==> config.mk <==
export PLATFORM = ihp-sg13g2
export DESIGN_NAME = reg_window_ctrl
export DESIGN_NICKNAME = d
export VERILOG_FILES = /design/src/rtl/reg_window_pkg.sv /design/src/rtl/reg_window_xfer.sv /design/src/rtl/reg_window_ctrl.sv
export SDC_FILE = /design/constraint.sdc
export NUM_CORES = 1
export LEC_CHECK = 0
export BUFFER_PORTS_ARGS = -buffer_cell sg13g2_buf_2
export CAP_MARGIN = 20
export CORE_MARGIN = 22
export CORE_UTILIZATION = 49
export CTS_CLUSTER_SIZE = 6
export DETAILED_ROUTE_END_ITERATION = 6
export PLACE_DENSITY = 0.77
export SLEW_MARGIN = 20
export SYNTH_ARGS = -nofsm -noshare
export SYNTH_HDL_FRONTEND = slang
export SYNTH_HIERARCHICAL = 1
export SYNTH_SLANG_ARGS = --single-unit
==> constraint.sdc <==
create_clock -name clk -period 1.9 [get_ports clk]
set_input_delay 0.38 -clock clk [delete_from_list [all_inputs] [get_ports clk]]
set_output_delay 0.38 -clock clk [all_outputs]
set_load 0.02 [all_outputs]
==> src/rtl/reg_window_pkg.sv <==
// Shared window geometry, FSM state codes and the spill/fill RF base helper.
// Latency: n/a (declarations only).
// Backpressure: n/a.
package reg_window_pkg;

    localparam int NUM_PHYS = 8;
    localparam int WND_SIZE = 4;
    localparam int WND_STEP = 2;
    localparam int MAX_RES  = 3;

    typedef logic [2:0] state_t;

    localparam logic [2:0] ST_IDLE     = 3'd0;
    localparam logic [2:0] ST_SPILL0   = 3'd1;
    localparam logic [2:0] ST_SPILL1   = 3'd2;
    localparam logic [2:0] ST_FILL0    = 3'd3;
    localparam logic [2:0] ST_FILL1    = 3'd4;
    localparam logic [2:0] ST_FILL_WR0 = 3'd5;
    localparam logic [2:0] ST_FILL_WR1 = 3'd6;

    // Spills address the window being entered, fills the window being restored.
    function automatic logic [2:0] xfer_base(input logic [2:0] wnd, input logic is_fill);
        xfer_base = is_fill ? (wnd - 3'(WND_STEP)) : (wnd + 3'(WND_STEP));
    endfunction

endpackage

==> src/rtl/reg_window_xfer.sv <==
// Two-word backing-memory handshake sequencer shared by spill and fill.
// Latency: each word holds mem_req_o until mem_ack_i; fill data is latched on its ack.
// Backpressure: the controller FSM stalls in its word state until word_done.
module reg_window_xfer
    import reg_window_pkg::*;
#(
    parameter int DATA_W = 16,
    parameter int MEM_AW = 8
) (
    input  logic              clk,
    input  logic              rst_n,
    input  logic [2:0]        state,
    input  logic [MEM_AW-1:0] sp,
    input  logic [DATA_W-1:0] rf_rdata_i,
    input  logic [DATA_W-1:0] mem_rdata_i,
    input  logic              mem_ack_i,
    output logic              mem_req_o,
    output logic              mem_we_o,
    output logic [MEM_AW-1:0] mem_addr_o,
    output logic [DATA_W-1:0] mem_wdata_o,
    output logic              word_done,
    output logic [DATA_W-1:0] fill_dat
);

    logic              is_spill;
    logic              is_fill;
    logic [MEM_AW-1:0] word_off;

    assign is_spill  = (state == ST_SPILL0) || (state == ST_SPILL1);
    assign is_fill   = (state == ST_FILL0)  || (state == ST_FILL1);
    assign word_off  = MEM_AW'((state == ST_SPILL1) || (state == ST_FILL1));

    assign mem_req_o   = is_spill || is_fill;
    assign mem_we_o    = is_spill;
    assign mem_wdata_o = is_spill ? rf_rdata_i : '0;
    assign word_done   = mem_req_o && mem_ack_i;

    // Spill pushes at sp, sp+1; fill pops the pair just below sp.
    always_comb begin
        mem_addr_o = '0;
        if (is_spill) begin
            mem_addr_o = sp + word_off;
        end else if (is_fill) begin
            mem_addr_o = sp - MEM_AW'(WND_STEP) + word_off;
        end
    end

    always_ff @(posedge clk or negedge rst_n) begin
        if (!rst_n) begin
            fill_dat <= '0;
        end else if (word_done && is_fill) begin
            fill_dat <= mem_rdata_i;
        end
    end

endmodule

==> src/rtl/reg_window_ctrl.sv <==
// Register-window call/return controller with spill/fill to a backing stack; REG_WND_STATS_EN adds spill/fill counters.
// Latency: zero-stall moves update wnd next edge; spill/fill take >=2 words x (1 + ack wait), fill +2 RF writes.
// Backpressure: busy_o stalls decode; requests while busy are dropped and flagged on err_o.
module reg_window_ctrl
    import reg_window_pkg::*;
#(
    parameter int DATA_W  = 16,
    parameter int MEM_AW  = 8,
    parameter int DEPTH_W = 4
) (
    input  logic              clk,
    input  logic              rst_n,
    input  logic              call_i,
    input  logic              ret_i,
    output logic              busy_o,
    output logic              err_o,
`ifdef REG_WND_STATS_EN
    output logic [15:0]       spill_cnt_o,
    output logic [15:0]       fill_cnt_o,
`endif
    output logic [2:0]        rf_wnd_o,
    output logic [1:0]        rf_addr_o,
    output logic              rf_we_o,
    output logic [DATA_W-1:0] rf_wdata_o,
    input  logic [DATA_W-1:0] rf_rdata_i,
    output logic              mem_req_o,
    output logic              mem_we_o,
    output logic [MEM_AW-1:0] mem_addr_o,
    output logic [DATA_W-1:0] mem_wdata_o,
    input  logic [DATA_W-1:0] mem_rdata_i,
    input  logic              mem_ack_i
);

    localparam logic [DEPTH_W-1:0] DEPTH_MAX = '1;

    logic [2:0]         state;
    logic [2:0]         wnd;
    logic [DEPTH_W-1:0] depth;
    logic [1:0]         resident;
    logic [MEM_AW-1:0]  sp;
    logic               err_q;
    logic               word_done;

    reg_window_xfer #(
        .DATA_W (DATA_W),
        .MEM_AW (MEM_AW)
    ) u_xfer (
        .clk         (clk),
        .rst_n       (rst_n),
        .state       (state),
        .sp          (sp),
        .rf_rdata_i  (rf_rdata_i),
        .mem_rdata_i (mem_rdata_i),
        .mem_ack_i   (mem_ack_i),
        .mem_req_o   (mem_req_o),
        .mem_we_o    (mem_we_o),
        .mem_addr_o  (mem_addr_o),
        .mem_wdata_o (mem_wdata_o),
        .word_done   (word_done),
        .fill_dat    (rf_wdata_o)
    );

    always_ff @(posedge clk or negedge rst_n) begin
        if (!rst_n) begin
            state    <= ST_IDLE;
            wnd      <= '0;
            depth    <= '0;
            resident <= 2'd1;
            sp       <= '0;
            err_q    <= 1'b0;
        end else begin
            err_q <= 1'b0;
            case (state)
                ST_IDLE: begin
                    if (call_i && ret_i) begin
                        err_q <= 1'b1;
                    end else if (call_i) begin
                        if (depth == DEPTH_MAX) begin
                            err_q <= 1'b1;
                        end else if (resident < 2'(MAX_RES)) begin
                            wnd      <= wnd + 3'(WND_STEP);
                            depth    <= depth + 1'b1;
                            resident <= resident + 2'd1;
                        end else begin
                            state <= ST_SPILL0;
                        end
                    end else if (ret_i) begin
                        if (depth == '0) begin
                            err_q <= 1'b1;
                        end else if (resident > 2'd1) begin
                            wnd      <= wnd - 3'(WND_STEP);
                            depth    <= depth - 1'b1;
                            resident <= resident - 2'd1;
                        end else begin
                            state <= ST_FILL0;
                        end
                    end
                end
                ST_SPILL0: if (word_done) state <= ST_SPILL1;
                ST_SPILL1: begin
                    if (word_done) begin
                        state <= ST_IDLE;
                        wnd   <= wnd + 3'(WND_STEP);
                        depth <= depth + 1'b1;
                        sp    <= sp + MEM_AW'(WND_STEP);
                    end
                end
                ST_FILL0:    if (word_done) state <= ST_FILL_WR0;
                ST_FILL_WR0: state <= ST_FILL1;
                ST_FILL1:    if (word_done) state <= ST_FILL_WR1;
                ST_FILL_WR1: begin
                    state <= ST_IDLE;
                    wnd   <= wnd - 3'(WND_STEP);
                    depth <= depth - 1'b1;
                    sp    <= sp - MEM_AW'(WND_STEP);
                end
                default: state <= ST_IDLE;
            endcase
            if ((state != ST_IDLE) && (call_i || ret_i)) begin
                err_q <= 1'b1;
            end
        end
    end

    // Spill reads offsets 2/3 of the incoming window, i.e. the oldest window's 0/1.
    always_comb begin
        rf_wnd_o  = wnd;
        rf_addr_o = 2'd0;
        case (state)
            ST_SPILL0: begin
                rf_wnd_o  = xfer_base(wnd, 1'b0);
                rf_addr_o = 2'd2;
            end
            ST_SPILL1: begin
                rf_wnd_o  = xfer_base(wnd, 1'b0);
                rf_addr_o = 2'd3;
            end
            ST_FILL0, ST_FILL_WR0: begin
                rf_wnd_o  = xfer_base(wnd, 1'b1);
                rf_addr_o = 2'd0;
            end
            ST_FILL1, ST_FILL_WR1: begin
                rf_wnd_o  = xfer_base(wnd, 1'b1);
                rf_addr_o = 2'd1;
            end
            default: ;
        endcase
    end

    assign rf_we_o = (state == ST_FILL_WR0) || (state == ST_FILL_WR1);
    assign busy_o  = (state != ST_IDLE);
    assign err_o   = err_q;

`ifdef REG_WND_STATS_EN
    always_ff @(posedge clk or negedge rst_n) begin
        if (!rst_n) begin
            spill_cnt_o <= '0;
            fill_cnt_o  <= '0;
        end else begin
            if ((state == ST_SPILL1) && word_done && (spill_cnt_o != 16'hFFFF)) begin
                spill_cnt_o <= spill_cnt_o + 16'd1;
            end
            if ((state == ST_FILL_WR1) && (fill_cnt_o != 16'hFFFF)) begin
                fill_cnt_o <= fill_cnt_o + 16'd1;
            end
        end
    end
`endif

endmodule

==> results.toml, run 1 <==
[power]
p_seq_share_pct = 39.6
switchingPower_mw = 1.65
p_comb_share_pct = 52.3
intPower_mw = 2.67
power_density_mw_per_mm2 = 824
cellLeakagePower_nw = 231
swShare_pct = 38.1
total_power_mw = 4.32
max-vdd-ir-drop_mv = 6.33
clkPwrFrac_pct = 8.1

[cts]
cts_hold_buf = 0
cts_buffer_depth = 2
clock-root-buffer = "buf_4"
clock_latency_ns = 0.22
clk_pin_slew_ns = 0.04
clock_sinks = 35
cts_setup_buffers = 0
htree_levels = 3
cts_made_buffers = 9
cts_tree = "built"

[sta]
finalHoldViolCount = 0
setup-tns-final_ns = 0
max_freq_ghz = 0.563
drv_fanout = 0
rsz0062_at_grt = "false"
min_period_ns = 1.78
worst_clock_skew_ns = 0.00694
finalWorstSetupSlack_ns = 0.124
setup_viol = 0
relSlewSlack_pct = 85.1
worst_pin_slew_ns = 0.374
final_max_slew_viol_count = 0
final.period_utilization_pct = 93.5

[logic_synthesis]
synth_cells = 275
ys_seq_elements = 35
ys.flop_type = "dfrbpq_1"
netlist_area_mm2 = 0.00434
synth.avg_cell_area_um2 = 15.8
seq_area_frac_synth_pct = 39.5
ys_warn_count = 4
synth_cell_types = 34

[drt]
wl_metal3_um = 4430
top_layer = "Metal4"
routed_wl_um = 9360
drc = 0
post_drt_wl_per_cell_um = 24.1
drt_iter0_drc = 102
dr.pass1.iters = 4
vias_per_cell = 5.61
wl_metal4_um = 152
vias = 2175
postRouteAntennaNets = 0
wl_metal2_um = 4780

[global_route]
grt_max_degree = 11
antenna_found_initial = 0
grt_pass1_wl_um = 14700
grt_overflow = 0
grt_usage_pct = 6.82
grt_pass1_vias = 2254

[floorplanning]
die_h_um = 138
ios = 87
core-area_mm2 = 0.00849
taps = 0
die_w_um = 138
die_area_mm2 = 0.0191
num_rows = 24
start_util_pct = 51.1

[setup_path]
reg2reg_slack_ns = 0.31
slowest_delay_ns = 0.27
critPathCaptureType = "output pin"
crit-reg2reg-launch = "state[1]"
critical_path_class = "flip-flop to output pin"
worstRegToRegCells = 12
critical_path.slowest_cell = "dfrbpq_1"
r2r-end = "sp[7]"
required_ns = 1.52
startpoint_type = "flip-flop"
crit_chain = "buf_2 > inv_1 > or4_1 > xnor2_1 > a22oi_1 > o21ai_1 > buf_2"
cp_common_cell = "buf_2"
critPathBufInv = 3
cp_max_fo = 8
worst-endpoint-arrival_ns = 1.40
crit_family = "buffers and inverters"

[final_layout]
ff_latch_area_mm2 = 0.00171
area_delta_synth_final_pct = 21.0
antenna_cells = 0
utilization_pct = 61.8
fillCellCount = 464
fin_area_mm2 = 0.00525
nets = 422
final_common_cell = "buf_2"
drive_above_1_share_pct = 27.3
multi_input_area_mm2 = 0.00230
final_cell_mix = "buf_2, dfrbpq_1, buf_1"

[min_path]
min_to = "wnd[2]"
holdCritStartpoint = "wnd[2]"
min_path_cells = 1
hp-class = "flip-flop to flip-flop"

[job]
max-cap-violations = 0

[placed_design]
place_congestion = 0.620
port_buffers = 85
dpl_worst_slack_ns = 0.318
dp_hpwl_um = 7700
dpl-instance-area_mm2 = 0.00509

[run_status]
outcome = "complete, no violations"
## cell usage after synthesis, types with 3 or more instances
cell | number | area, µm²
and2_1 | 23 | 209
dfrbpq_1 | 35 | 1710
xor2_1 | 11 | 160
mux2_2 | 5 | 99.8
mux2_1 | 17 | 308
nand2_1 | 12 | 87.1
buf_2 | 3 | 27.2
nand3_1 | 10 | 90.7
a221oi_1 | 3 | 43.5
or4_1 | 5 | 72.6
inv_1 | 17 | 92.5
nor2_1 | 17 | 123
xnor2_1 | 13 | 189
nor2b_1 | 10 | 90.7
a21oi_1 | 17 | 154
nand2b_1 | 5 | 45.4
o21ai_1 | 23 | 209
nor3_1 | 6 | 54.4
buf_1 | 4 | 29.0
or2_1 | 4 | 36.3
a22oi_1 | 12 | 130
buf_8 | 5 | 118
## area by class of cell
type                       count  share of cell area, %
multi-input combinational    209                   43.9
sequential                    35                   32.7
timing repair buffer         111                   18.4
clock buffer                   9                   2.49
inverter                      17                   1.76
clock inverter                 5                  0.519
tie                            2                  0.277
## sequential cells by signal (all words and copies together) (netlist names)
| signal | count |
|---|---|
| state | 3 |
| depth | 4 |
| err_o | 1 |
| sp | 7 |
| resident | 2 |
| u_xfer/fill_dat | 16 |
| wnd | 2 |
## metrics by stage
step                      instances  hold WS (ns)
after global placement          374         0.283
after detailed placement        374         0.285
after CTS                       388         0.299
final                           388         0.296
after floorplan                 276         0.269
after global routing            388         0.305
## cells by family after synthesis
kind of cell / count (synthesis) / synth area share, %
AO/OA/AOI/OAI: 57 / 13.0
multiplexers: 22 / 9.42
XOR/XNOR: 24 / 8.03
flip-flops: 35 / 39.5
buffers and inverters: 30 / 7.20
AND/OR/NAND/NOR: 106 / 22.6
other: 1 / 0.167
## timing repair
| item | 4_1_cts | 5_1_grt |
|---|---|---|
| endpoints found under the hold margin | 0 | 0 |
| gates resized for setup | 0 | 1 |
| endpoints found under the setup margin | 0 | 4 |
## power groups by stage
stage	clock, mW	sequential (mW)	combinational, mW
after floorplan	0	1.81	1.47
after global placement	0	1.71	2.24
after detailed placement	0	1.72	2.28
after CTS	0.361	1.71	2.29
after global routing	0.386	1.74	2.49
final	0.351	1.71	2.26
## routing by layer
layer,vias up,track usage (%)
Metal2,947,16.5
Metal1,1193,-
Metal3,35,11.4
Metal4,0,0
Metal5,-,0
## worst max path at each step
stage              from        endpoint  cells after the start
2_1_floorplan  state[2]          wnd[1]                     12
3_3_place_gp   state[1]   mem_addr_o[5]                      7
3_5_place_dp   state[1]           sp[7]                     12
4_1_cts        state[1]   mem_addr_o[5]                      7
5_1_grt        state[1]  mem_wdata_o[9]                      7
6_report       state[1]   mem_addr_o[5]                      7
(Power assumes the default switching activity.)
==> run 2, diff against run 1 <==
Settings changed: CAP_MARGIN 20 to 15, CORE_MARGIN 22 to 18, PLACE_DENSITY 0.77 to 0.79, SYNTH_HIERARCHICAL 1 to default.
==> run 2 against run 1 <==
  * Synthesized cell count is 20% lower
  * Non-clock buffer count is 7 lower
  * Final area is 10% lower
  * Sequential share of layout area is 3.7 points higher
  * Flip-flop and latch count stayed put
==> results.toml, run 2 <==
[final_layout]
final_cells = 324
top_register = "u_xfer.fill_dat"
nets = 358
final_cell_mix = "buf_2, dfrbpq_1, mux2_1"
area_delta_synth_final_pct = 23.2
drive_above_1_share_pct = 31.5
largestRegisters = "u_xfer.fill_dat (16), sp (7), depth (4)"
ff_latch_area_mm2 = 0.00171
final_common_cell = "buf_2"
largest_reg_flops = 16
antenna_cells = 0
multi_input_area_mm2 = 0.00187
fillCellCount = 410

[logic_synthesis]
netlist.area_leader.share_pct = 44.8
yosysTopAreaCell = "dfrbpq_1"
synth_most_common_cell = "dfrbpq_1"
synth.area.top_cells = "dfrbpq_1, mux2_1, and2_1"
seq_area_frac_synth_pct = 44.8
syn_nets = 258
netlist_area_mm2 = 0.00382
ys_seq_elements = 35
synth_cells = 221
synth_cell_types = 35
synth.avg_cell_area_um2 = 17.3
ys_warn_count = 1
ys_top_cells_by_count = "dfrbpq_1, mux2_1, and2_1"
ys.flop_type = "dfrbpq_1"

[floorplanning]
die_h_um = 124
ios = 87
taps = 0
num_rows = 23
die_w_um = 124
die_area_mm2 = 0.0155
core-area_mm2 = 0.00764
start_util_pct = 50.1

[power]
max-vdd-ir-drop_mv = 5.29
swShare_pct = 36.3
p_seq_share_pct = 40.5
cellLeakagePower_nw = 211
switchingPower_mw = 1.54
p_comb_share_pct = 51.1
power_density_mw_per_mm2 = 898
intPower_mw = 2.70
clkPwrFrac_pct = 8.4

[cts]
cts_made_buffers = 9
cts_buffer_depth = 2
clk_pin_slew_ns = 0.04
clock_sinks = 35
cts_tree = "built"
cts_hold_buf = 0
htree_levels = 3
clock-root-buffer = "buf_4"
clock_latency_ns = 0.22

[global_route]
grt_pass1_vias = 1887
grt_overflow = 0
grt_usage_pct = 6.97
grt_pass1_wl_um = 12100
grt_max_degree = 9
antenna_found_initial = 0

[run_status]
outcome = "complete, no violations"

[setup_path]
required_ns = 1.52
worst-endpoint-arrival_ns = 1.37
crit-reg2reg-launch = "state[0]"
crit_family = "buffers and inverters"
startpoint_type = "flip-flop"
reg2reg_slack_ns = 0.49
slowest_delay_ns = 0.25
worstRegToRegCells = 6
endpoint = "mem_addr_o[2]"
crit_chain = "buf_1 > and2_1 > mux2_2 > buf_1 > a22oi_1 > inv_1 > buf_2"
crit_start = "state[0]"
critPathCaptureType = "output pin"
cp_max_fo = 8
critPathBufInv = 4
cp_common_cell = "buf_1"
critical_path_class = "flip-flop to output pin"
r2r-end = "u_xfer.fill_dat[5]"
critical_path.slowest_cell = "dfrbpq_1"
crit_cells = 7

[drt]
wl_metal4_um = 34
vias = 1769
drt_iter0_drc = 53
routed_wl_um = 7620
drc = 0
wl_metal3_um = 2900
dr.pass1.iters = 4
vias_per_cell = 5.46
wl_metal2_um = 4690
post_drt_wl_per_cell_um = 23.5
postRouteAntennaNets = 0

[sta]
finalHoldViolCount = 0
final_max_slew_viol_count = 0
rsz0062_at_grt = "false"
setup-tns-final_ns = 0
worst_clock_skew_ns = 0.00662
relSlewSlack_pct = 87.8
setup_viol = 0
final.period_utilization_pct = 92.0
drv_fanout = 0
max_freq_ghz = 0.572
worst_pin_slew_ns = 0.307
min_period_ns = 1.75

[placed_design]
dpl.cell_count = 310
port_buffers = 85
place_congestion = 0.524
dp_hpwl_um = 6280

[job]
max-cap-violations = 0

[min_path]
hp-class = "flip-flop to flip-flop"
==> run 2: cell types whose count changed after synthesis, sizes merged, moves of 6 or more <==
| cell | change |
|---|---|
| inv | -8 |
| nand3 | -8 |
| nand2 | -6 |
| nor2b | -9 |
| o21ai | -14 |
==> run 2: logic make-up after synthesis <==
kind of cell | share of synthesized area, %
flops | 44.8
buf+inv | 6.12
compound gates | 8.82
mux | 11.4
simple gates | 20.7
other cells | 0.190
xor+xnor | 7.97
==> run 2: cell type report <==
| class | count | share of cell area [%] |
|---|---|---|
| clock inverter | 5 | 0.577 |
| timing repair buffer | 104 | 19.3 |
| inverter | 9 | 1.08 |
| clock buffer | 9 | 2.77 |
| multi-input combinational | 161 | 39.7 |
| sequential | 35 | 36.4 |
| tie | 1 | 0.154 |
==> run 2: stage by stage <==
| stage | area (µm²) | power (mW) | worst slack [ns] | hold WS, ns | util, % |
|---|---|---|---|---|---|
| 4_1_cts | 4710 | 4.27 | 0.107 | 0.298 | 61.7 |
| 3_5_place_dp | 4550 | 3.91 | 0.357 | 0.288 | 59.6 |
| 2_1_floorplan | 3820 | 3.22 | 0.606 | 0.269 | - |
| 3_3_place_gp | 4550 | 3.87 | 0.408 | 0.280 | 59.6 |
| 6_report | 4710 | 4.23 | 0.153 | 0.293 | 61.7 |
| 5_1_grt | 4710 | 4.51 | 0.0189 | 0.307 | 61.7 |
==> run 2: timing repair <==
| action | CTS | global route |
|---|---|---|
| setup buffers | 0 | 0 |
| endpoints found under the setup margin | 0 | 12 |
| resized for setup | 0 | 2 |
==> run 2: power by group through the flow <==
stage                     registers (mW)  logic, mW  clock network, mW
after floorplan                     1.76       1.46                  0
after global placement              1.72       2.15                  0
after detailed placement            1.73       2.18                  0
after CTS                           1.72       2.19              0.359
after global routing                1.75       2.36              0.396
final                               1.71       2.16              0.355
==> run 2: worst register-to-register path: stages, from the launching register on <==
cell      delay [ns]
dfrbpq_1        0.25
buf_1           0.17
and2_1          0.16
mux2_2          0.19
nand2_2         0.14
buf_1           0.20
mux2_1          0.17
==> run 2: metal layers <==
layer	part of all wire (%)	global-route usage [%]	vias up
Metal1	-	-	982
Metal2	62	19.4	775
Metal3	38	9.77	12
Metal4	0.45	0	0
Metal5	0	0	-
==> run 2: how the worst min path moves through the flow <==
stage / slack [ns] / endpoint / depth (start not counted) / startpoint
CTS: 0.30 / wnd[2] / 1 / wnd[2]
floorplan: 0.27 / resident[0] / 1 / resident[0]
finish: 0.29 / wnd[2] / 1 / wnd[2]
detailed placement: 0.29 / wnd[2] / 1 / wnd[2]
global placement: 0.28 / wnd[2] / 1 / wnd[2]
global route: 0.31 / wnd[2] / 1 / wnd[2]
==> run 3, diff against run 2 <==
Settings changed: CORE_ASPECT_RATIO from default to 1.25, GPL_ROUTABILITY_DRIVEN from default to 0, HOLD_SLACK_MARGIN from default to 0.03.
==> run 3 against run 2 <==
  * Worst setup slack better by 0.012 ns
  * First-iteration DRC count grew to 3.0 times the previous value
  * Hold slack worse by 0.0024 ns
  * Largest power group unchanged
  * Fmax up 0.70%
  * Flip-flop and latch count did not move
  * Clock-buffer cell count did not move
==> results.toml, run 3 (synthesis gave the netlist of run 2 again) <==
[drt]
postRouteAntennaNets = 0
dr.pass1.iters = 4
vias_per_cell = 5.59
post_drt_wl_per_cell_um = 25.2
drt_iter0_drc = 158
drc = 0
routed_wl_um = 8190
vias = 1817

[floorplanning]
ios = 87
core-area_mm2 = 0.00744
die_w_um = 115
start_util_pct = 51.4
die_h_um = 135
num_rows = 25
taps = 0
die_area_mm2 = 0.0155

[job]
max-cap-violations = 0

[sta]
max_freq_ghz = 0.576
setup_viol = 0
worst_hold_slack_ns = 0.291
relSlewSlack_pct = 87.2
finalHoldViolCount = 0
rsz0062_at_grt = "false"
worst_pin_slew_ns = 0.320
drv_fanout = 0
final.period_utilization_pct = 91.3
setup-tns-final_ns = 0
worst_clock_skew_ns = 0.00579
min_period_ns = 1.74
final_max_slew_viol_count = 0
finalWorstSetupSlack_ns = 0.165

[final_layout]
final_common_cell = "buf_2"
largestRegisters = "u_xfer.fill_dat (16), sp (7), depth (4)"
nets = 359
drive_above_1_share_pct = 31.7
top_register = "u_xfer.fill_dat"
final_cells = 325
fin_area_mm2 = 0.00472
largest_reg_flops = 16
utilization_pct = 63.5
antenna_cells = 0
area_delta_synth_final_pct = 23.5
final_cell_mix = "buf_2, dfrbpq_1, mux2_1"

[min_path]
min_path_cells = 1
hp-class = "flip-flop to flip-flop"

[setup_path]
critical_path.slowest_cell = "dfrbpq_1"
crit-reg2reg-launch = "state[0]"
worstRegToRegCells = 7
endpoint = "mem_addr_o[2]"
crit_cells = 8
worst-endpoint-arrival_ns = 1.36
crit_chain = "buf_1 > nor2_1 > mux2_1 > buf_1 > a21o_1 > a22oi_1 > inv_1 > buf_2"
crit_start = "state[0]"
cp_common_cell = "buf_1"
cp_max_fo = 8
critPathBufInv = 4
reg2reg_slack_ns = 0.41
critical_path_class = "flip-flop to output pin"
startpoint_type = "flip-flop"
crit_family = "buffers and inverters"
critPathCaptureType = "output pin"
r2r-end = "depth[2]"
required_ns = 1.52
slowest_delay_ns = 0.25

[cts]
clock_sinks = 35
cts_tree = "built"
cts_made_buffers = 9
clock-root-buffer = "buf_4"
clock_latency_ns = 0.22
cts_buffer_depth = 2
htree_levels = 3
clk_pin_slew_ns = 0.04

[power]
max-vdd-ir-drop_mv = 9.81
power_density_mw_per_mm2 = 908
total_power_mw = 4.29
cellLeakagePower_nw = 194

[global_route]
grt_usage_pct = 7.28
grt_pass1_wl_um = 12500
grt_overflow = 0
grt_pass1_vias = 1864
antenna_found_initial = 0
grt_max_degree = 9

[placed_design]
dpl.cell_count = 310
dpl-instance-area_mm2 = 0.00455
port_buffers = 85
dpl_worst_slack_ns = 0.349
dp_hpwl_um = 6650

[run_status]
outcome = "complete, no violations"
==> run 3: power by group <==
| group | switching, mW | total [mW] | internal, mW |
|---|---|---|---|
| clock | 0.179 | 0.360 | 0.181 |
| sequential | 0.225 | 1.74 | 1.51 |
| combinational | 1.18 | 2.19 | 1.01 |
| total | 1.58 | 4.29 | 2.71 |
==> run 3: area by class of cell <==
class / count / area (µm²)
clock buffers: 9 / 131
inverters: 9 / 50.8
clock inverters: 5 / 27.2
flip-flops and latches: 35 / 1720
multi-input cells: 161 / 1870
tie cells: 1 / 7.26
repair buffers: 105 / 920
fillers: 404 / 2720
==> run 3: worst min-delay path by stage <==
stage,start,endpoint
CTS,resident[0],resident[1]
finish,resident[0],resident[1]
global placement,resident[0],resident[1]
detailed placement,resident[0],resident[1]
global route,resident[0],resident[1]
floorplan,resident[0],resident[0]
==> run 3: what timing repair did <==
item                                    4_1_cts  5_1_grt
setup buffers                                 0        1
hold buffers                                  0        0
endpoints found under the setup margin        0       15
resized for setup                             0        3
==> run 3: metal layers <==
metal	part of all wire, %	GRT usage [%]	wire (µm)	vias to the layer above
Metal1	-	-	-	980
Metal2	54	19.2	4440	804
Metal3	43	10.8	3500	33
Metal4	3.0	0.0302	247	0
Metal5	0	0	0	-
